The PDK used here is IHP SG13G2 with a modified .lib file: the timing, capacitance and power values were changed, while the .lef, .gds and wire RC files are unchanged. All results below are for the modified .lib, and differ from what the original PDK gives.

**config.mk**
```make
export PLATFORM = ihp-sg13g2
export DESIGN_NAME = sa_pe
export DESIGN_NICKNAME = d
export VERILOG_FILES = /design/src/rtl/sa_pe_pkg.sv /design/src/rtl/sa_pe_mac_stage.sv /design/src/rtl/sa_pe.sv
export SDC_FILE = /design/constraint.sdc
export NUM_CORES = 1
export LEC_CHECK = 0
export BUFFER_PORTS_ARGS = -buffer_cell sg13g2_buf_2
export CORE_MARGIN = 17
export CORE_UTILIZATION = 60
export CTS_CLUSTER_SIZE = 6
export DETAILED_ROUTE_END_ITERATION = 10
export LIB_FILES = /design/modified/sg13g2_stdcell_typ_1p20V_25C.lib
export PLACE_DENSITY = 0.83
export RECOVER_POWER = 100
export SYNTH_ARGS = -nofsm -noshare
export SYNTH_HDL_FRONTEND = slang
export SYNTH_SLANG_ARGS = --single-unit
```
**constraint.sdc**
```tcl
create_clock -name i_clk -period 4.3 [get_ports i_clk]
set_input_delay 0.645 -clock i_clk [delete_from_list [all_inputs] [get_ports i_clk]]
set_output_delay 0.645 -clock i_clk [all_outputs]
set_load 0.005 [all_outputs]
```
**src/rtl/sa_pe_pkg.sv**
```systemverilog
// ============================================================================
// Module   : sa_pe_pkg
// Brief    : Shared types, default widths and saturation bound helpers for sa_pe.
// Revision : 1.0
// ============================================================================
`default_nettype none

package sa_pe_pkg;

  typedef enum logic [0:0] {
    ST_LOAD    = 1'b0,
    ST_COMPUTE = 1'b1
  } pe_state_t;

  localparam int c_data_w     = 8;
  localparam int c_weight_w   = 8;
  localparam int c_acc_w      = 32;
  localparam int c_load_count = 1;
  localparam int c_sat_max_w  = 64;

  // Bounds are returned in a 64-bit container; callers slice the low w bits.
  function automatic logic [c_sat_max_w-1:0] sat_max(input int w, input bit sgn);
    if (sgn) return (64'd1 << (w - 1)) - 64'd1;
    else     return (64'd1 << w) - 64'd1;
  endfunction

  function automatic logic [c_sat_max_w-1:0] sat_min(input int w, input bit sgn);
    if (sgn) return 64'd1 << (w - 1);
    else     return '0;
  endfunction

endpackage

`default_nettype wire

```
**src/rtl/sa_pe_mac_stage.sv**
```systemverilog
// ============================================================================
// Module   : pe_mac_stage
// Brief    : Multiply register, extend-and-add stage and south output register.
//            Saturating add is enabled by defining PE_SAT_EN.
// Revision : 1.0
// ============================================================================
`default_nettype none

module pe_mac_stage
  import sa_pe_pkg::*;
#(
  parameter int DATA_W   = c_data_w,
  parameter int WEIGHT_W = c_weight_w,
  parameter int ACC_W    = c_acc_w,
  parameter int SIGNED   = 0
) (
  input  logic                i_clk,
  input  logic                i_rst_n,
  input  logic                i_mul_en,
  input  logic [DATA_W-1:0]   i_west_data,
  input  logic [WEIGHT_W-1:0] i_weight,
  input  logic                i_acc_en,
  input  logic [ACC_W-1:0]    i_north_psum,
  input  logic                i_fwd_en,
  input  logic [ACC_W-1:0]    i_fwd_data,
  output logic [ACC_W-1:0]    o_south_psum,
  output logic                o_south_valid,
  output logic                o_sat
);

  localparam int c_prod_w = DATA_W + WEIGHT_W;

  logic [c_prod_w-1:0] w_prod;
  logic [c_prod_w-1:0] r_prod;
  logic                r_prod_valid;
  logic [ACC_W-1:0]    w_prod_x;
  logic [ACC_W-1:0]    w_sum;
  logic [ACC_W-1:0]    r_south_psum;
  logic                r_south_valid;

  if (SIGNED != 0) begin : g_signed
    logic signed [c_prod_w-1:0] w_a_s;
    logic signed [c_prod_w-1:0] w_b_s;
    assign w_a_s    = c_prod_w'($signed(i_west_data));
    assign w_b_s    = c_prod_w'($signed(i_weight));
    assign w_prod   = w_a_s * w_b_s;
    assign w_prod_x = ACC_W'($signed(r_prod));
  end else begin : g_unsigned
    assign w_prod   = c_prod_w'(i_west_data) * c_prod_w'(i_weight);
    assign w_prod_x = ACC_W'(r_prod);
  end

`ifdef PE_SAT_EN
  localparam logic [c_sat_max_w-1:0] c_hi = sat_max(ACC_W, SIGNED != 0);
  localparam logic [c_sat_max_w-1:0] c_lo = sat_min(ACC_W, SIGNED != 0);

  logic [ACC_W:0] w_a;
  logic [ACC_W:0] w_b;
  logic [ACC_W:0] w_sum_x;
  logic           w_clamp;
  logic           r_sat;

  // One guard bit exposes overflow in either signedness.
  always_comb begin
    w_a     = {1'b0, w_prod_x};
    w_b     = {1'b0, i_north_psum};
    w_clamp = 1'b0;
    if (SIGNED != 0) begin
      w_a = {w_prod_x[ACC_W-1], w_prod_x};
      w_b = {i_north_psum[ACC_W-1], i_north_psum};
    end
    w_sum_x = w_a + w_b;
    w_sum   = w_sum_x[ACC_W-1:0];
    if (SIGNED != 0) begin
      if (w_sum_x[ACC_W] != w_sum_x[ACC_W-1]) begin
        w_clamp = 1'b1;
        w_sum   = w_sum_x[ACC_W] ? c_lo[ACC_W-1:0] : c_hi[ACC_W-1:0];
      end
    end else if (w_sum_x[ACC_W]) begin
      w_clamp = 1'b1;
      w_sum   = c_hi[ACC_W-1:0];
    end
  end

  always_ff @(posedge i_clk or negedge i_rst_n) begin
    if (!i_rst_n) begin
      r_sat <= 1'b0;
    end else if (i_acc_en && r_prod_valid && w_clamp) begin
      r_sat <= 1'b1;
    end
  end

  assign o_sat = r_sat;
`else
  assign w_sum = w_prod_x + i_north_psum;
  assign o_sat = 1'b0;
`endif

  always_ff @(posedge i_clk or negedge i_rst_n) begin
    if (!i_rst_n) begin
      r_prod        <= '0;
      r_prod_valid  <= 1'b0;
      r_south_psum  <= '0;
      r_south_valid <= 1'b0;
    end else begin
      r_prod_valid <= i_mul_en;
      if (i_mul_en) r_prod <= w_prod;
      if (i_fwd_en) begin
        r_south_psum  <= i_fwd_data;
        r_south_valid <= 1'b1;
      end else if (i_acc_en) begin
        r_south_valid <= r_prod_valid;
        if (r_prod_valid) r_south_psum <= w_sum;
      end else begin
        r_south_valid <= 1'b0;
      end
    end
  end

  assign o_south_psum  = r_south_psum;
  assign o_south_valid = r_south_valid;

endmodule

`default_nettype wire

```
**src/rtl/sa_pe.sv**
```systemverilog
// ============================================================================
// Module   : sa_pe
// Brief    : Weight-stationary systolic PE: load FSM, weight register, east skew.
//            Define PE_SAT_EN for a saturating accumulate with sticky o_sat.
// Revision : 1.0
// ============================================================================
`default_nettype none

module sa_pe
  import sa_pe_pkg::*;
#(
  parameter int DATA_W     = c_data_w,
  parameter int WEIGHT_W   = c_weight_w,
  parameter int ACC_W      = c_acc_w,
  parameter int LOAD_COUNT = c_load_count,
  parameter int SIGNED     = 0
) (
  input  logic                i_clk,
  input  logic                i_rst_n,
  input  logic [DATA_W-1:0]   i_west_data,
  input  logic                i_west_valid,
  output logic [DATA_W-1:0]   o_east_data,
  output logic                o_east_valid,
  input  logic [ACC_W-1:0]    i_north_psum,
  input  logic                i_north_valid,
  output logic [ACC_W-1:0]    o_south_psum,
  output logic                o_south_valid,
  input  logic                i_reload,
  output logic                o_compute,
  output logic [WEIGHT_W-1:0] o_weight,
  output logic                o_sat
);

  localparam int c_cnt_w = (LOAD_COUNT > 1) ? $clog2(LOAD_COUNT) : 1;
  localparam logic [c_cnt_w-1:0] c_last = c_cnt_w'(LOAD_COUNT - 1);

  if (LOAD_COUNT < 1) begin : g_bad_load_count
    $error("sa_pe: LOAD_COUNT must be >= 1");
  end
  if (DATA_W + WEIGHT_W > ACC_W) begin : g_bad_acc_w
    $error("sa_pe: DATA_W + WEIGHT_W must not exceed ACC_W");
  end

  pe_state_t           r_state;
  pe_state_t           w_state_nxt;
  logic [c_cnt_w-1:0]  r_cnt;
  logic [c_cnt_w-1:0]  w_cnt_nxt;
  logic [WEIGHT_W-1:0] r_weight;
  logic [DATA_W-1:0]   r_east_data;
  logic                r_east_valid;
  logic                w_is_compute;
  logic                w_beat;
  logic                w_mul_en;
  logic                w_acc_en;
  logic [ACC_W-1:0]    w_fwd_data;

  assign w_is_compute = (r_state == ST_COMPUTE);
  // A reload in LOAD wins over a simultaneous beat: the beat is dropped.
  assign w_beat       = !w_is_compute && i_north_valid && !i_reload;
  assign w_mul_en     = w_is_compute && i_west_valid && !i_reload;
  assign w_acc_en     = w_is_compute && !i_reload;
  assign w_fwd_data   = ACC_W'(i_north_psum[WEIGHT_W-1:0]);

  always_ff @(posedge i_clk or negedge i_rst_n) begin
    if (!i_rst_n) begin
      r_state <= ST_LOAD;
      r_cnt   <= '0;
    end else begin
      r_state <= w_state_nxt;
      r_cnt   <= w_cnt_nxt;
    end
  end

  always_comb begin
    w_state_nxt = r_state;
    w_cnt_nxt   = r_cnt;
    case (r_state)
      ST_LOAD: begin
        if (i_reload) begin
          w_cnt_nxt = '0;
        end else if (i_north_valid) begin
          if (r_cnt == c_last) begin
            w_state_nxt = ST_COMPUTE;
            w_cnt_nxt   = '0;
          end else begin
            w_cnt_nxt = r_cnt + 1'b1;
          end
        end
      end
      ST_COMPUTE: begin
        if (i_reload) begin
          w_state_nxt = ST_LOAD;
          w_cnt_nxt   = '0;
        end
      end
      default: begin
        w_state_nxt = ST_LOAD;
        w_cnt_nxt   = '0;
      end
    endcase
  end

  always_ff @(posedge i_clk or negedge i_rst_n) begin
    if (!i_rst_n) begin
      r_weight     <= '0;
      r_east_data  <= '0;
      r_east_valid <= 1'b0;
    end else begin
      if (w_beat) r_weight <= i_north_psum[WEIGHT_W-1:0];
      r_east_data  <= i_west_data;
      r_east_valid <= i_west_valid;
    end
  end

  pe_mac_stage #(
    .DATA_W   (DATA_W),
    .WEIGHT_W (WEIGHT_W),
    .ACC_W    (ACC_W),
    .SIGNED   (SIGNED)
  ) u_mac (
    .i_clk         (i_clk),
    .i_rst_n       (i_rst_n),
    .i_mul_en      (w_mul_en),
    .i_west_data   (i_west_data),
    .i_weight      (r_weight),
    .i_acc_en      (w_acc_en),
    .i_north_psum  (i_north_psum),
    .i_fwd_en      (w_beat),
    .i_fwd_data    (w_fwd_data),
    .o_south_psum  (o_south_psum),
    .o_south_valid (o_south_valid),
    .o_sat         (o_sat)
  );

  assign o_east_data  = r_east_data;
  assign o_east_valid = r_east_valid;
  assign o_compute    = w_is_compute;
  assign o_weight     = r_weight;

endmodule

`default_nettype wire

```
**ihp-sg13g2_excerpts/config.mk**
```make
# Excerpt of ihp-sg13g2/config.mk
# A value set with ?= is a default, which the design's own settings replace.
export DONT_USE_CELLS += \
sg13g2_lgcp_1 \
sg13g2_sighold \
sg13g2_slgcp_1 \
sg13g2_dfrbp_2
export IO_PLACER_V ?= Metal2
export IO_PLACER_H ?= Metal3
export CORE_MARGIN ?= 17.5
export PLACE_DENSITY ?= 0.65
export MIN_ROUTING_LAYER    ?= Metal2
export MAX_ROUTING_LAYER    ?= Metal5
```
**ihp-sg13g2_excerpts/tech.lef**
```lef
# Excerpt of ihp-sg13g2/lef/sg13g2_tech.lef
LAYER Metal2
  TYPE ROUTING ;
  DIRECTION VERTICAL ;
  PITCH 0.48 ;
  WIDTH 0.20 ;
END Metal2
LAYER Metal3
  TYPE ROUTING ;
  DIRECTION HORIZONTAL ;
  PITCH 0.42 ;
  WIDTH 0.20 ;
END Metal3
LAYER Metal4
  TYPE ROUTING ;
  DIRECTION VERTICAL ;
  PITCH 0.48 ;
  WIDTH 0.20 ;
END Metal4
LAYER Metal5
  TYPE ROUTING ;
  DIRECTION HORIZONTAL ;
  PITCH 0.42 ;
  WIDTH 0.20 ;
END Metal5
# Excerpt of ihp-sg13g2/lef/sg13g2_stdcell.lef
SITE CoreSite
  CLASS CORE ;
  SIZE 0.48 BY 3.78 ;
END CoreSite
```
**ihp-sg13g2_excerpts/setRC.tcl**
```tcl
# Excerpt of ihp-sg13g2/setRC.tcl
# Resistance in kohm and capacitance in pF, per um of wire. Final timing uses extracted values instead.
set_layer_rc -layer Metal2 -resistance 2.53519E-03 -capacitance 1.69121E-04
set_layer_rc -layer Metal3 -resistance 1.54329E-03 -capacitance 1.82832E-04
set_layer_rc -layer Metal4 -resistance 6.31424E-04 -capacitance 1.66454E-04
set_layer_rc -layer Metal5 -resistance 6.84051E-04 -capacitance 8.57431E-05
set_wire_rc -signal -resistance 2.07259E-03 -capacitance 1.73072E-04
set_wire_rc -clock -resistance 2.48603E-03 -capacitance 1.44812E-04
```
**ihp-sg13g2_excerpts/modified/cells.lib**
```liberty
/* Modified .lib (not the original IHP SG13G2 values) */
/* An excerpt, not the whole library; the values are the modified ones that the flow read. It holds,
   for a selection of cell families, the type with the most total area after synthesis (run 1). It
   also covers part of the worst setup path after layout (run 1). Delay tables are given for some
   arcs of that path, cut to the rows and columns near its slews and loads. Where several tables fit
   an arc's edges, the slowest sets its delay; tables that set no delay on this path are left out.
   Further tables are examples, with their first few index points only. Other cells, attributes and
   tables are omitted. */
/* /design/modified/sg13g2_stdcell_typ_1p20V_25C.lib (modified) */
library (sg13g2_stdcell_typ_1p20V_25C) {
  delay_model : table_lookup;
  capacitive_load_unit (1,pf);
  leakage_power_unit : "1pW";
  time_unit : "1ns";
  voltage_unit : "1V";
  input_threshold_pct_fall : 50;
  input_threshold_pct_rise : 50;
  nom_voltage : 1.2;
  output_threshold_pct_fall : 50;
  output_threshold_pct_rise : 50;
  slew_lower_threshold_pct_fall : 20;
  slew_lower_threshold_pct_rise : 20;
  slew_upper_threshold_pct_fall : 80;
  slew_upper_threshold_pct_rise : 80;
  power_lut_template (POWER_7x7ds1) {
    variable_1 : input_transition_time;
    variable_2 : total_output_net_capacitance;
  }
  lu_table_template (TIMING_DELAY_7x7ds1) {
    variable_1 : input_net_transition;
    variable_2 : total_output_net_capacitance;
  }
  power_lut_template (passive_POWER_7x1ds1) {
    variable_1 : input_transition_time;
  }
  cell (sg13g2_a21o_1) {
    area : 12.7008;
    cell_leakage_power : 283.35;
    pin (X) {
      direction : "output";
      function : "((A1*A2)+B1)";
    }
    pin (A1) {
      direction : "input";
      capacitance : 0.00274476;
      rise_capacitance : 0.00273708;
      fall_capacitance : 0.00275244;
    }
    pin (A2) {
      direction : "input";
      capacitance : 0.00283541;
      rise_capacitance : 0.0028799;
      fall_capacitance : 0.00279091;
    }
    pin (B1) {
      direction : "input";
      capacitance : 0.00265795;
      rise_capacitance : 0.00272292;
      fall_capacitance : 0.00259298;
    }
  }
  cell (sg13g2_a221oi_1) {
    area : 14.5152;
    pin (Y) {
      direction : "output";
      function : "!((A1*A2)+(B1*B2)+C1)";
      timing () {
        related_pin : "B1";
        timing_sense : negative_unate;
        timing_type : combinational;
        when : "(A1 * !A2 * B2 * !C1)";
        cell_rise (TIMING_DELAY_7x7ds1) {
          index_1 ("0.0186, 0.0966, 0.174");
          index_2 ("0.001, 0.0234");
          values ( \
            "0.142199, 0.441386", \
            "0.181936, 0.485666", \
            "0.210963, 0.524356" \
          );
        }
      }
    }
    pin (A1) {
      direction : "input";
      capacitance : 0.00299622;
      rise_capacitance : 0.00297066;
      fall_capacitance : 0.00302177;
    }
    pin (A2) {
      direction : "input";
      capacitance : 0.00303249;
      rise_capacitance : 0.00308127;
      fall_capacitance : 0.00298373;
    }
    pin (B1) {
      direction : "input";
      capacitance : 0.00295378;
      rise_capacitance : 0.00294537;
      fall_capacitance : 0.00296218;
    }
    pin (B2) {
      direction : "input";
      capacitance : 0.0030508;
      rise_capacitance : 0.0031161;
      fall_capacitance : 0.0029855;
    }
    pin (C1) {
      direction : "input";
      capacitance : 0.00288446;
      rise_capacitance : 0.0029627;
      fall_capacitance : 0.00280621;
    }
  }
  cell (sg13g2_and2_1) {
    area : 9.072;
    cell_leakage_power : 224.304;
    pin (X) {
      direction : "output";
      function : "(A*B)";
      timing () {
        related_pin : "A";
        timing_sense : positive_unate;
        timing_type : combinational;
        cell_rise (TIMING_DELAY_7x7ds1) {
          index_1 ("0.0186, 0.0966, 0.174");
          index_2 ("0.001, 0.0234, 0.039");
          values ( \
            "0.0769051, 0.156695, 0.207391", \
            "0.114245, 0.195164, 0.245772", \
            "0.138749, 0.220626, 0.271496" \
          );
        }
      }
    }
    pin (A) {
      direction : "input";
      capacitance : 0.00312735;
      rise_capacitance : 0.00312958;
      fall_capacitance : 0.00312511;
    }
    pin (B) {
      direction : "input";
      capacitance : 0.00311943;
      rise_capacitance : 0.00318508;
      fall_capacitance : 0.00305377;
    }
  }
  cell (sg13g2_buf_1) {
    area : 7.2576;
    cell_leakage_power : 157.753;
    pin (X) {
      direction : "output";
      function : "A";
      timing () {
        related_pin : "A";
        timing_sense : positive_unate;
        timing_type : combinational;
        cell_rise (TIMING_DELAY_7x7ds1) {
          index_1 ("0.0966, 0.174");
          index_2 ("0.001, 0.0234, 0.039");
          values ( \
            "0.0887825, 0.159674, 0.206376", \
            "0.111053, 0.182734, 0.229347" \
          );
        }
      }
    }
    pin (A) {
      direction : "input";
      capacitance : 0.00262553;
      rise_capacitance : 0.00265957;
      fall_capacitance : 0.0025915;
    }
  }
  cell (sg13g2_dfrbpq_1) {
    area : 48.9888;
    cell_leakage_power : 837.246;
    pin (Q) {
      direction : "output";
      function : "IQ";
      timing () {
        related_pin : "CLK";
        timing_sense : non_unate;
        timing_type : rising_edge;
        cell_rise (TIMING_DELAY_7x7ds1) {
          index_1 ("0.0186, 0.0966");
          index_2 ("0.039, 0.0648");
          values ( \
            "0.251628, 0.319905", \
            "0.287977, 0.355914" \
          );
        }
      }
    }
    pin (CLK) {
      direction : "input";
      capacitance : 0.00318513;
      rise_capacitance : 0.00341475;
      fall_capacitance : 0.00291724;
      internal_power () {
        rise_power (passive_POWER_7x1ds1) {
          index_1 ("0.0186, 0.0966");
          values ( \
            "0.00916884, 0.00884821" \
          );
        }
      }
    }
    pin (D) {
      direction : "input";
      capacitance : 0.00163256;
      rise_capacitance : 0.00162096;
      fall_capacitance : 0.00164418;
    }
    pin (RESET_B) {
      direction : "input";
      capacitance : 0.00584966;
      rise_capacitance : 0.00586108;
      fall_capacitance : 0.00584014;
    }
    ff (IQ,IQN) {
      clear : "RESET_B'";
      clocked_on : "CLK";
      next_state : "D";
    }
  }
  cell (sg13g2_inv_1) {
    area : 5.4432;
    cell_leakage_power : 80.0141;
    pin (Y) {
      direction : "output";
      function : "!(A)";
      timing () {
        related_pin : "A";
        timing_sense : negative_unate;
        timing_type : combinational;
        cell_rise (TIMING_DELAY_7x7ds1) {
          index_1 ("0.0186, 0.0966, 0.174");
          index_2 ("0.001, 0.0234, 0.039");
          values ( \
            "0.0304358, 0.125647, 0.189643", \
            "0.0589534, 0.188521, 0.255066", \
            "0.0731998, 0.238324, 0.312631" \
          );
        }
      }
    }
    pin (A) {
      direction : "input";
      capacitance : 0.00341227;
      rise_capacitance : 0.00347385;
      fall_capacitance : 0.00335069;
    }
  }
  cell (sg13g2_mux2_1) {
    area : 18.144;
    cell_leakage_power : 376.899;
    pin (X) {
      direction : "output";
      function : "(!S*A0)+(S*A1)";
      timing () {
        related_pin : "A0";
        timing_sense : positive_unate;
        timing_type : combinational;
        cell_rise (TIMING_DELAY_7x7ds1) {
          index_1 ("0.0186, 0.0966");
          index_2 ("0.001, 0.0234, 0.039");
          values ( \
            "0.129086, 0.244473, 0.317002", \
            "0.187112, 0.303043, 0.375729" \
          );
        }
      }
    }
    pin (A0) {
      direction : "input";
      capacitance : 0.0035313;
      rise_capacitance : 0.00358522;
      fall_capacitance : 0.00347736;
    }
    pin (A1) {
      direction : "input";
      capacitance : 0.00366345;
      rise_capacitance : 0.00371716;
      fall_capacitance : 0.00360975;
    }
    pin (S) {
      direction : "input";
      capacitance : 0.00641389;
      rise_capacitance : 0.00647267;
      fall_capacitance : 0.00635512;
    }
  }
  cell (sg13g2_nand2_1) {
    area : 7.2576;
    cell_leakage_power : 141.367;
    pin (Y) {
      direction : "output";
      function : "!(A*B)";
      internal_power () {
        related_pin : "B";
        rise_power (POWER_7x7ds1) {
          index_1 ("0.0186, 0.0966");
          index_2 ("0.001, 0.0234, 0.039");
          values ( \
            "0.00203324, 0.00218702, 0.0021613", \
            "0.00187423, 0.00204513, 0.00205055" \
          );
        }
      }
    }
    pin (A) {
      direction : "input";
      capacitance : 0.00314566;
      rise_capacitance : 0.00319113;
      fall_capacitance : 0.0031002;
    }
    pin (B) {
      direction : "input";
      capacitance : 0.00324615;
      rise_capacitance : 0.00337467;
      fall_capacitance : 0.00311762;
    }
  }
  cell (sg13g2_nand3_1) {
    area : 9.072;
    pin (Y) {
      direction : "output";
      function : "!(A*B*C)";
      timing () {
        related_pin : "B";
        timing_sense : negative_unate;
        timing_type : combinational;
        cell_fall (TIMING_DELAY_7x7ds1) {
          index_1 ("0.0186, 0.0966");
          index_2 ("0.001, 0.0234, 0.039");
          values ( \
            "0.0842374, 0.298056, 0.444998", \
            "0.125295, 0.352443, 0.500125" \
          );
        }
      }
    }
    pin (A) {
      direction : "input";
      capacitance : 0.00313895;
      rise_capacitance : 0.00317816;
      fall_capacitance : 0.00309974;
    }
    pin (B) {
      direction : "input";
      capacitance : 0.00328034;
      rise_capacitance : 0.00339525;
      fall_capacitance : 0.00316544;
    }
    pin (C) {
      direction : "input";
      capacitance : 0.0032473;
      rise_capacitance : 0.00337927;
      fall_capacitance : 0.00311532;
    }
  }
  cell (sg13g2_nor2_1) {
    area : 7.2576;
    cell_leakage_power : 80.4358;
    pin (Y) {
      direction : "output";
      function : "!(A+B)";
      timing () {
        related_pin : "A";
        timing_sense : negative_unate;
        timing_type : combinational;
        cell_rise (TIMING_DELAY_7x7ds1) {
          index_1 ("0.0186, 0.0966, 0.174");
          index_2 ("0.001, 0.0234, 0.039");
          values ( \
            "0.0432063, 0.178105, 0.270577", \
            "0.0675789, 0.210161, 0.302945", \
            "0.080822, 0.238132, 0.332099" \
          );
        }
      }
    }
    pin (A) {
      direction : "input";
      capacitance : 0.00392248;
      rise_capacitance : 0.00388571;
      fall_capacitance : 0.00395924;
    }
    pin (B) {
      direction : "input";
      capacitance : 0.00376559;
      rise_capacitance : 0.00386067;
      fall_capacitance : 0.00367049;
    }
  }
  cell (sg13g2_o21ai_1) {
    area : 9.072;
    cell_leakage_power : 139.304;
    pin (Y) {
      direction : "output";
      function : "!((A1+A2)*B1)";
      timing () {
        related_pin : "B1";
        timing_sense : negative_unate;
        timing_type : combinational;
        when : "(!A1 * A2)";
        cell_rise (TIMING_DELAY_7x7ds1) {
          index_1 ("0.174, 0.3294, 0.6408");
          index_2 ("0.001, 0.0234");
          values ( \
            "0.0600118, 0.176112", \
            "0.0770468, 0.231913", \
            "0.0996259, 0.315132" \
          );
        }
      }
    }
    pin (A1) {
      direction : "input";
      capacitance : 0.00401214;
      rise_capacitance : 0.00412237;
      fall_capacitance : 0.00390191;
    }
    pin (A2) {
      direction : "input";
      capacitance : 0.00397531;
      rise_capacitance : 0.00419777;
      fall_capacitance : 0.00375286;
    }
    pin (B1) {
      direction : "input";
      capacitance : 0.00381946;
      rise_capacitance : 0.00392655;
      fall_capacitance : 0.00371237;
    }
  }
  cell (sg13g2_or2_1) {
    area : 9.072;
    cell_leakage_power : 122.938;
    pin (X) {
      direction : "output";
      function : "(A+B)";
    }
    pin (A) {
      direction : "input";
      capacitance : 0.00298719;
      rise_capacitance : 0.00297575;
      fall_capacitance : 0.00299861;
    }
    pin (B) {
      direction : "input";
      capacitance : 0.00277952;
      rise_capacitance : 0.00284224;
      fall_capacitance : 0.00271678;
    }
  }
  cell (sg13g2_or4_1) {
    area : 14.5152;
    pin (X) {
      direction : "output";
      function : "(A+B+C+D)";
      timing () {
        related_pin : "D";
        timing_sense : positive_unate;
        timing_type : combinational;
        cell_rise (TIMING_DELAY_7x7ds1) {
          index_1 ("0.174, 0.3294, 0.6408");
          index_2 ("0.001, 0.0234");
          values ( \
            "0.136799, 0.216552", \
            "0.175002, 0.258565", \
            "0.226315, 0.320648" \
          );
        }
      }
    }
    pin (A) {
      direction : "input";
      capacitance : 0.0031313;
      rise_capacitance : 0.00314723;
      fall_capacitance : 0.00311536;
    }
    pin (B) {
      direction : "input";
      capacitance : 0.00302155;
      rise_capacitance : 0.00306402;
      fall_capacitance : 0.00297909;
    }
    pin (C) {
      direction : "input";
      capacitance : 0.00298191;
      rise_capacitance : 0.0030436;
      fall_capacitance : 0.00292024;
    }
    pin (D) {
      direction : "input";
      capacitance : 0.00288257;
      rise_capacitance : 0.00300875;
      fall_capacitance : 0.00275639;
    }
  }
  cell (sg13g2_tielo) {
    area : 7.2576;
    cell_leakage_power : 52.6417;
    pin (L_LO) {
      direction : "output";
      function : "0";
    }
  }
  cell (sg13g2_xnor2_1) {
    area : 14.5152;
    cell_leakage_power : 214.244;
    pin (Y) {
      direction : "output";
      function : "!(A^B)";
      internal_power () {
        related_pin : "B";
        rise_power (POWER_7x7ds1) {
          index_1 ("0.0186, 0.0966, 0.174");
          index_2 ("0.001, 0.0234, 0.039");
          values ( \
            "0.00628418, 0.00625806, 0.00611549", \
            "0.0060178, 0.00614234, 0.00611208", \
            "0.00602221, 0.00615336, 0.00610992" \
          );
        }
      }
    }
    pin (A) {
      direction : "input";
      capacitance : 0.00725211;
      rise_capacitance : 0.00729492;
      fall_capacitance : 0.00720929;
    }
    pin (B) {
      direction : "input";
      capacitance : 0.00656392;
      rise_capacitance : 0.0065914;
      fall_capacitance : 0.00653644;
    }
  }
  cell (sg13g2_xor2_1) {
    area : 14.5152;
    pin (X) {
      direction : "output";
      function : "(A^B)";
      timing () {
        related_pin : "A";
        timing_sense : positive_unate;
        timing_type : combinational;
        when : "!B";
        cell_rise (TIMING_DELAY_7x7ds1) {
          index_1 ("0.0966, 0.174, 0.3294");
          index_2 ("0.001, 0.0234");
          values ( \
            "0.133703, 0.29745", \
            "0.164343, 0.327312", \
            "0.209511, 0.371584" \
          );
        }
      }
    }
    pin (A) {
      direction : "input";
      capacitance : 0.0074114;
      rise_capacitance : 0.00749961;
      fall_capacitance : 0.00732318;
    }
    pin (B) {
      direction : "input";
      capacitance : 0.00662494;
      rise_capacitance : 0.00672963;
      fall_capacitance : 0.00652024;
    }
  }
}
```
Results with the modified .lib:
# The excerpt's cells in the synthesized netlist (run 1)
# synth_cell_usage
lib_cell	n	area_um2
dfrbpq_1	68	3331.2
xnor2_1	96	1393.5
nand2_1	132	958.0
o21ai_1	89	807.4
xor2_1	41	595.1
nor2_1	58	420.9
a21o_1	29	368.3
mux2_1	15	272.2
buf_1	32	232.2
and2_1	20	181.4
or2_1	19	172.4
a221oi_1	10	145.2
nand3_1	14	127.0
inv_1	21	114.3
or4_1	1	14.5
tielo	1	7.3
other types (17)	183	1946.2
total	829	11087.1

# Slew, load and delay along the final worst setup path (run 1)
# With extracted wires. A load is pins plus wire; the timer also models wire resistance, so a delay can differ from the table's value at that load.
# layout_launch
path_kind	flip-flop to flip-flop
launch_clock_arrival_ns	0.3735
# layout_arcs
lib_cell	pins	edges	wire_delay_in_ns	input_transition_ns	fanout	load_cap_pF	cell_delay_ns	out_arrival_ns
dfrbpq_1	CLK to Q	rise to rise	0.0000	0.0375	8	0.0449	0.2754	0.6489
buf_2	A to X	rise to rise	0.0012	0.1774	8	0.0392	0.1913	0.8414
buf_1	A to X	rise to rise	0.0009	0.0977	7	0.0324	0.1866	1.0288
a22oi_1	A1 to Y	rise to fall	0.0002	0.1474	1	0.0047	0.1622	1.1912
o21ai_1	A1 to Y	fall to rise	0.0000	0.1206	4	0.0266	0.2748	1.4660
xor2_1	A to X	rise to rise	0.0003	0.2790	2	0.0076	0.2426	1.7089
nand3_1	A to Y	rise to fall	0.0001	0.1358	4	0.0170	0.2997	2.0086
nand3b_1	B to Y	fall to rise	0.0002	0.2862	3	0.0143	0.2538	2.2626
nand4_1	D to Y	rise to fall	0.0002	0.1949	2	0.0081	0.3005	2.5633
a21oi_1	A2 to Y	fall to rise	0.0001	0.2234	1	0.0046	0.1976	2.7610
nand3b_1	C to Y	rise to fall	0.0000	0.1260	2	0.0101	0.2381	2.9991
o21ai_1	B1 to Y	fall to rise	0.0001	0.1858	2	0.0109	0.1138	3.1130
a21oi_2	A1 to Y	rise to fall	0.0001	0.1368	7	0.0334	0.2369	3.3500
a21o_1	A1 to X	fall to fall	0.0004	0.1906	1	0.0046	0.2323	3.5827
a221oi_1	B1 to Y	fall to rise	0.0000	0.0530	2	0.0097	0.2773	3.8600
or4_1	D to X	rise to rise	0.0001	0.2833	1	0.0045	0.1766	4.0367
nand3_1	B to Y	rise to fall	0.0000	0.0442	1	0.0028	0.1158	4.1525
# layout_path_end
arrival_time_ns	4.1525
required_time_ns	4.5442
setup_slack_ns	0.3917

Results with the modified .lib:
==> results of run 1 <==
-- timing repair --
action,4_1_cts,5_1_grt
hold buffers,0,0
endpoints found under the setup margin,0,1
gates resized for setup,0,1
setup buffers,0,1
-- worst max-delay path by stage --
stage	startpoint	end	slack, ns	cells after the start
finish	o_weight[2]$_DFFE_PN0P_	u_mac.r_prod[14]$_DFFE_PN0P_	0.39	16
global route	o_weight[7]$_DFFE_PN0P_	u_mac.r_prod[13]$_DFFE_PN0P_	0.07	17
CTS	o_weight[5]$_DFFE_PN0P_	u_mac.r_prod[15]$_DFFE_PN0P_	0.35	15
detailed placement	i_west_data[2]	u_mac.r_prod[15]$_DFFE_PN0P_	0.03	17
global placement	i_west_data[3]	u_mac.r_prod[14]$_DFFE_PN0P_	0.27	16
floorplan	i_west_data[5]	u_mac.r_prod[14]$_DFFE_PN0P_	0.60	14
-- power breakdown --
| group | internal, mW | total [mW] | switching (mW) |
|---|---|---|---|
| combinational | 0.558 | 1.47 | 0.910 |
| sequential | 0.902 | 1.01 | 0.104 |
| clock | 0.277 | 0.489 | 0.211 |
| total | 1.74 | 2.96 | 1.23 |
-- state kept, by name, indices dropped and copies added (netlist names) --
name / count
u_mac.o_south_psum: 32
u_mac.r_prod: 16
o_east_data: 8
o_weight: 8
o_compute: 1
o_east_valid: 1
u_mac.o_south_valid: 1
u_mac.r_prod_valid: 1
-- cells in the final DEF, fill, tap and decap left out, types with 29 or more instances in the layout --
master | synthesis | routed
buf_1 | 32 | 121
nor3_1 | 32 | 32
buf_2 | 14 | 39
dfrbpq_1 | 68 | 68
a21oi_1 | 39 | 39
inv_1 | 21 | 33
nand2_1 | 132 | 131
o21ai_1 | 89 | 89
a21o_1 | 29 | 29
xnor2_1 | 96 | 96
nor2_1 | 58 | 58
xor2_1 | 41 | 41
-- final cells by class --
class / count / share of cell area
inverters: 21 / 0.00934
repair buffers: 160 / 0.101
flip-flops and latches: 68 / 0.272
clock inverters: 12 / 0.00534
clock buffers: 17 / 0.0320
multi-input cells: 685 / 0.580
tie cells: 1 / 0.000593
-- cell usage after synthesis, types with 4 or more instances --
cell and number:
nand2_1 132, xnor2_1 96, o21ai_1 89, dfrbpq_1 68, nor2_1 58, xor2_1 41, a21oi_1 39, buf_1 32
nor3_1 32, a21o_1 29, inv_1 21, and2_1 20, or2_1 19, a22oi_1 18, mux2_1 15, nand4_1 15
buf_2 14, nand2b_1 14, nand3_1 14, a221oi_1 10, nor2b_1 9, and3_1 7, nor4_1 6, or3_1 6
nand3b_1 5, and4_1 4, buf_8 4, nand2_2 4
-- stage by stage --
stage	hold WS (ns)	cell area, sq um	power (mW)	cells	utilization
after floorplan	0.282	11100	2.16	829	-
after global placement	0.290	11900	2.41	934	0.663
after detailed placement	0.295	11900	2.49	934	0.663
after CTS	0.308	12300	2.98	963	0.689
after global routing	0.322	12200	3.18	964	0.683
final	0.303	12200	2.96	964	0.683
-- worst max-delay path, delay by kind of cell, from the launching register on --
kind,cells,cell delay (ns)
AO/OA/AOI/OAI,7,1.49
XOR/XNOR,1,0.24
buffers and inverters,2,0.38
flip-flops,1,0.28
AND/OR/NAND/NOR,6,1.39
-- kinds of logic (layout without fill, tap and decap cells) --
family                    after synthesis  in the layout
AOI/OAI and AO/OA                     187            187
xor gates and xnor gates              137            137
buffers and inverters                  75            210
and+or+nand+nor                       346            346
muxes                                  15             15
other                                   1              1
DFF                                    68             68
-- layer usage --
layer / up-vias / share of wire / track usage
Metal1: 3124 / - / -
Metal2: 2727 / 0.52 / 0.281
Metal3: 257 / 0.42 / 0.154
Metal4: 2 / 0.057 / 0.00237
Metal5: - / 0.00080 / 0
==> flow_summary.ini, run 1 <==
[status]
outcome = finished, violations left
violations = fanout limit

[place]
dp_hpwl_um = 18400
io_buffers = 95
dp_worst_setup_slack_ns = 0.0268
gp_congestion = 0.468

[worst_setup_path]
crit_chain = buf_2 > buf_1 > a22oi_1 > o21ai_1 > xor2_1 > nand3_1 > nand3b_1 > nand4_1 > a21oi_1 > nand3b_1 > o21ai_1 > a21oi_2 > a21o_1 > a221oi_1 > or4_1 > nand3_1
r2r_cells = 16
worstPathRequired_ns = 4.54
startpoint_type = register
critPathSlowestCell = nand3_1
path_class = register to register
rrSetupSlack_ns = 0.39
endpoint_kind = register
slowest_delay_ns = 0.30
critPathMaxFanout = 8
reg2reg_to = u_mac.r_prod[14]$_DFFE_PN0P_
crit_arrival_ns = 4.15
timing.rr.start = o_weight[2]$_DFFE_PN0P_

[pwr]
p_per_area_mw_per_mm2 = 242
irDropWorstVdd_mv = 3.63
leakage_nw = 456

[global_route]
antenna_found_initial = 0
grt.overflow.total = 0
grt_pass1_wl_um = 36400
grt_usage = 0.106
grt_max_degree = 17
grt_pass1_vias = 5766

[die]
num_tap_cells = 0
start_util = 0.619
dieArea_sq_mm = 0.0289
fp.dieH_um = 170
die_w_um = 170
rows = 35
placeableCoreArea_sq_mm = 0.0179
io_pins = 97

[clock_network]
cts_tree = built
cts_sinks = 68
cts_root_buffer = buf_4
cts_buffers = 17
clk_latency_ns = 0.38
clkTransAtPathRegs_ns = 0.04
htreeDepth = 4
clockBufferDepth = 2

[synthesis]
synth_compound_area_frac = 0.171
synth_nets = 874
synth_ff_type = dfrbpq_1
synth_xor_area_frac = 0.179
synthSimpleGateAreaFrac = 0.264
muxShareOfSynthArea = 0.0245
yosysTopAreaCell = dfrbpq_1
seq_area_frac_synth = 0.300
synth_comb_area_leader = simple AND/OR/NAND/NOR gates
syn_avg_cell_area_sq_um = 13.4
synth-seq-cells = 68
ys_types = 33
syn_inst = 829
synth_area_sq_mm = 0.0111
ys_warn_count = 1
ys_top_cells_by_area = dfrbpq_1, xnor2_1, nand2_1, o21ai_1, xor2_1
netlist.area_leader.share = 0.300

[cells_and_area]
drive_above_1_share = 0.0654
seq_area_sq_mm = 0.00333
multi_input_area_sq_mm = 0.00710
syn_to_final_growth_pct = 10.4
antenna_cells = 0
fillers = 944
nets = 999

[worst_hold_path]
hold_depth = 2
whs_endpoint = u_mac.o_south_psum[14]$_DFFE_PN0P_
hold_class = register to register
hold_start = u_mac.o_south_psum[14]$_DFFE_PN0P_

[detailed_routing]
ant_nets = 0
wl_metal4_um = 1270
via_per_inst = 6.34
drcViolationCount = 0
wl_metal2_um = 11600
drt_iter0_markers = 353
routed-wl-metal3_um = 9470
vias = 6110
drt-pass1-iter-count = 4
drt_wl_total_um = 22400
routedWlPerCell_um = 23.2

[sta]
max_freq_mhz = 256
finalMaxSlewViolations = 0
setup_viol_count_final = 0
period_share = 0.909
finClkSkew_ns = 0.00474
final.min_clock_period_ns = 3.91
worstMarginPinSlew_ns = 0.585
drv_fanout = 1
tns_ns = 0
slew_headroom = 0.767
fin_ws_ns = 0.392
finalHoldViolCount = 0
grt_setup_unrepaired = false

[job]
cap_violations = 0
Note: power is estimated with default switching activity, not from simulation.
==> run 2: changes to the inputs <==
==> constraint.sdc (replaced) <==
create_clock -name i_clk -period 4.3 [get_ports i_clk]
set_input_delay 0.43 -clock i_clk [delete_from_list [all_inputs] [get_ports i_clk]]
set_output_delay 0.43 -clock i_clk [all_outputs]
set_load 0.005 [all_outputs]
Results with the modified .lib:
==> flow_summary.ini, run 2 (same netlist as run 1, synthesis figures left out) <==
[worst_setup_path]
crit_arrival_ns = 4.18
path_class = register to register
critPathLaunch = o_weight[2]$_DFFE_PN0P_
endpoint_kind = register
startpoint_type = register
critPathMaxFanout = 8
timing.rr.start = o_weight[2]$_DFFE_PN0P_
crit_chain = buf_1 > buf_1 > nand2_1 > xor2_1 > xnor2_1 > nand3_1 > nand3b_1 > nand4_1 > a21oi_1 > nand3b_1 > o21ai_1 > a21oi_2 > a21o_1 > a221oi_1 > or4_1 > nand3_1
slowest_delay_ns = 0.33
critPathSlowestCell = nand4_1
worstPathRequired_ns = 4.55

[clock_network]
clockBufferDepth = 2
cts.repair.resized = 0
cts_root_buffer = buf_4
clk_latency_ns = 0.38
cts_tree = built
clkTransAtPathRegs_ns = 0.04
cts_sinks = 68
htreeDepth = 4
cts_buffers = 17

[sta]
finClkSkew_ns = 0.00631
worstMarginPinSlew_ns = 0.539
setup_viol_count_final = 0
whs_ns = 0.152
slew_headroom = 0.785
fin_ws_ns = 0.369
tns_ns = 0
period_share = 0.914
finalHoldViolCount = 0
finalMaxSlewViolations = 0
drv_fanout = 1
final.min_clock_period_ns = 3.93
max_freq_mhz = 254

[global_route]
grt_usage = 0.105
grt.overflow.total = 0
grt_pass1_wl_um = 36300
grt_max_degree = 17
antenna_found_initial = 0
grt_pass1_vias = 5811

[detailed_routing]
drt-pass1-iter-count = 4
drt_iter0_markers = 467
via_per_inst = 6.28
drt_wl_total_um = 22100
routedWlPerCell_um = 23.0
drcViolationCount = 0
vias = 6046
ant_nets = 0

[worst_hold_path]
hold_start = i_west_valid
hold_class = input pin to register

[die]
die_w_um = 170
start_util = 0.619
placeableCoreArea_sq_mm = 0.0179
num_tap_cells = 0
fp.dieH_um = 170
rows = 35
dieArea_sq_mm = 0.0289
io_pins = 97

[place]
dp_worst_setup_slack_ns = 0.248
dpl.cell_count = 930
io_buffers = 95
gp_congestion = 0.474
dp_hpwl_um = 18100

[cells_and_area]
nets = 998
antenna_cells = 0
fin_cells = 963
drive_above_1_share = 0.0685
syn_to_final_growth_pct = 10.3
mostFrequentLayoutCells = nand2_1, buf_1, xnor2_1
fillers = 926
largest_reg_flops = 32
layout_commonest_cell = nand2_1

[pwr]
irDropWorstVdd_mv = 2.56
leakage_nw = 461
p_per_area_mw_per_mm2 = 242

[status]
violations = fanout limit
outcome = finished, violations left

[job]
cap_violations = 0
## run 2: cell count changes in the layout (fill, tap and decap cells not counted)
cell | before | now
buf_2 | 39 | 43
buf_1 | 121 | 116
nand2_2 | 5 | 4
nand2_1 | 131 | 132
## run 2: path summary, 6_finish.rpt
path / to / slack, ns / cells past startpoint
worst max-delay path: u_mac.r_prod[14]$_DFFE_PN0P_ / 0.37 / 16
worst min-delay path: o_east_valid$_DFF_PN0_ / 0.15 / 1
worst max register to register: u_mac.r_prod[14]$_DFFE_PN0P_ / 0.37 / 16
worst min register to register: u_mac.o_south_psum[12]$_DFFE_PN0P_ / 0.30 / 2
max in group asynchronous: u_mac.r_prod[7]$_DFFE_PN0P_ / 3.12 / 4
min in group asynchronous: u_mac.o_south_psum[12]$_DFFE_PN0P_ / 0.40 / 1
## run 2: what timing repair did
action | 4_1_cts | 5_1_grt
setup endpoints to repair | 0 | 4
setup buffers | 0 | 4
endpoints found under the hold margin | 0 | 0
hold buffers | 0 | 0
## run 2: power breakdown
group / total [mW] / switching, mW / internal (mW)
Combinational: 1.47 / 0.915 / 0.559
Sequential: 1.01 / 0.105 / 0.903
Clock: 0.478 / 0.201 / 0.277
Total: 2.96 / 1.22 / 1.74
## run 2: cell type report
| type | instances | area [sq um] | area share |
|---|---|---|---|
| Clock buffer | 17 | 392 | 0.0320 |
| Clock inverter | 12 | 65.3 | 0.00534 |
| Inverter | 21 | 114 | 0.00934 |
| Multi-Input combinational cell | 685 | 7090 | 0.580 |
| Sequential cell | 68 | 3330 | 0.272 |
| Tie cell | 1 | 7.26 | 0.000593 |
| Timing Repair Buffer | 159 | 1230 | 0.101 |
## run 2: layer usage
layer	track usage	vias up	wire length, um
Metal5	0	-	0
Metal1	-	3117	-
Metal2	0.279	2712	11600
Metal4	0.00237	0	1070
Metal3	0.153	217	9490
## run 2: metrics by stage
| stage | total power [mW] | util | instance area [sq um] |
|---|---|---|---|
| 3_5_place_dp | 2.49 | 0.661 | 11800 |
| 6_report | 2.96 | 0.683 | 12200 |
| 2_1_floorplan | 2.16 | - | 11100 |
| 3_3_place_gp | 2.41 | 0.661 | 11800 |
| 4_1_cts | 2.98 | 0.687 | 12300 |
| 5_1_grt | 3.18 | 0.683 | 12200 |
## run 2: worst max-delay path: cells and delay by family (launching register included)
kind                   cells  cell delay [ns]
XOR/XNOR                   2             0.50
buffers and inverters      2             0.37
flip-flops                 1             0.27
AO/OA/AOI/OAI              5             1.14
AND/OR/NAND/NOR            7             1.52
==> run 3: changes to the inputs <==
Clock period 4.3 ns to 3.8 ns, I/O delays scaled along.
Results with the modified .lib:
==> flow_summary.ini, run 3 (same netlist as run 1, synthesis figures left out) <==
[status]
outcome = finished, violations left
violations = fanout limit

[sta]
max_freq_mhz = 282
finalMaxSlewViolations = 0
drv_fanout = 1
period_share = 0.932
finClkSkew_ns = 0.00609
fin_ws_ns = 0.258
tns_ns = 0
whs_ns = 0.109
final.min_clock_period_ns = 3.54
setup_viol_count_final = 0
slew_headroom = 0.840
worstMarginPinSlew_ns = 0.400
finalHoldViolCount = 0

[clock_network]
cts_sinks = 68
clk_latency_ns = 0.38
clockBufferDepth = 2
clkTransAtPathRegs_ns = 0.04
holdBufCountCts = 0
cts_tree = built
cts_buffers = 17
cts_root_buffer = buf_4
htreeDepth = 4

[worst_setup_path]
rrSetupSlack_ns = 0.26
crit_arrival_ns = 3.79
worstPathRequired_ns = 4.05
critPathMaxFanout = 8
r2r_cells = 17
startpoint_type = register
reg2reg_to = u_mac.r_prod[14]$_DFFE_PN0P_
path_class = register to register
endpoint_kind = register
timing.rr.start = o_weight[2]$_DFFE_PN0P_

[die]
placeableCoreArea_sq_mm = 0.0179
dieArea_sq_mm = 0.0289
io_pins = 97
fp.dieH_um = 170
start_util = 0.619
rows = 35
num_tap_cells = 0
die_w_um = 170

[pwr]
irDropWorstVdd_mv = 5.75
total_power_mw = 3.47
p_per_area_mw_per_mm2 = 276
leakage_nw = 454

[global_route]
grt.overflow.total = 0
grt_usage = 0.105
grt_pass1_wl_um = 36200
antenna_found_initial = 0
grt_pass1_vias = 5862
grt_max_degree = 17

[detailed_routing]
vias = 6291
routedWlPerCell_um = 23.1
drt_iter0_markers = 490
ant_nets = 0
drcViolationCount = 0
via_per_inst = 6.31
drt-pass1-iter-count = 4
drt_wl_total_um = 23000

[cells_and_area]
mostFrequentLayoutCells = buf_1, nand2_1, xnor2_1
fin_util = 0.701
antenna_cells = 0
fillers = 873
multi_input_area_sq_mm = 0.00715
drive_above_1_share = 0.0883
seq_area_sq_mm = 0.00333
largest_reg_flops = 32
stdcell_area_sq_mm = 0.0126
nets = 1032
layout_commonest_cell = buf_1
syn_to_final_growth_pct = 13.3
fin_cells = 997

[place]
io_buffers = 95
gp_congestion = 0.472
dp_worst_setup_slack_ns = -0.0157
dp_hpwl_um = 18500
place_area_sq_mm = 0.0119
dpl.cell_count = 940

[worst_hold_path]
hold_class = input pin to register
hold_depth = 1
whs_endpoint = o_east_valid$_DFF_PN0_
hold_start = i_west_valid

[job]
cap_violations = 0
==> run 3: what timing repair did <==
| action | in CTS | in global routing |
|---|---|---|
| pin swaps | 1 | 28 |
| setup endpoints to repair | 1 | 6 |
| endpoints found under the hold margin | 0 | 0 |
| setup buffers | 0 | 28 |
| gates resized for setup | 0 | 17 |
==> run 3: final cells by class <==
| cell class | count | area share |
|---|---|---|
| multi-input cells | 685 | 0.569 |
| flip-flops and latches | 68 | 0.266 |
| repair buffers | 193 | 0.119 |
| clock buffers | 17 | 0.0312 |
| inverters | 21 | 0.00910 |
| clock inverters | 12 | 0.00520 |
| tie cells | 1 | 0.000578 |
==> run 3: worst max-delay path by stage <==
stage	from	endpoint	slack, ns	cells past startpoint
after floorplan	i_west_data[5]	u_mac.r_prod[14]$_DFFE_PN0P_	0.36	14
final	o_weight[2]$_DFFE_PN0P_	u_mac.r_prod[14]$_DFFE_PN0P_	0.26	17
after global placement	i_west_data[4]	u_mac.r_prod[14]$_DFFE_PN0P_	0.15	16
after detailed placement	i_west_data[2]	u_mac.r_prod[15]$_DFFE_PN0P_	-0.02	16
after global routing	o_weight[2]$_DFFE_PN0P_	u_mac.r_prod[14]$_DFFE_PN0P_	-0.04	17
after CTS	o_weight[2]$_DFFE_PN0P_	u_mac.r_prod[15]$_DFFE_PN0P_	0.008	16
==> run 3: worst max-delay path: stages (launching register included) <==
cell and delay, ns:
dfrbpq_2 0.25, buf_2 0.16, nand4_1 0.21, buf_2 0.16
buf_1 0.11, xnor2_1 0.15, xnor2_1 0.26, o21ai_1 0.24
nand4_1 0.26, a221oi_1 0.33, nor3_1 0.12, o21ai_1 0.16
a21oi_2 0.20, buf_1 0.11, a21o_1 0.16, a221oi_1 0.26
or4_1 0.17, nand3_1 0.11
==> run 3: layer usage <==
layer	GRT usage	part of all wire	wire length, um
Metal2	0.274	0.52	12000
Metal3	0.158	0.42	9780
Metal4	0.00300	0.054	1230
Metal5	0	0.00052	12
==> run 3: power by group <==
| part | switching (mW) | total, mW | internal [mW] |
|---|---|---|---|
| Clock | 0.231 | 0.545 | 0.313 |
| Sequential | 0.126 | 1.15 | 1.02 |
| Combinational | 1.08 | 1.77 | 0.693 |
| Total | 1.44 | 3.47 | 2.03 |
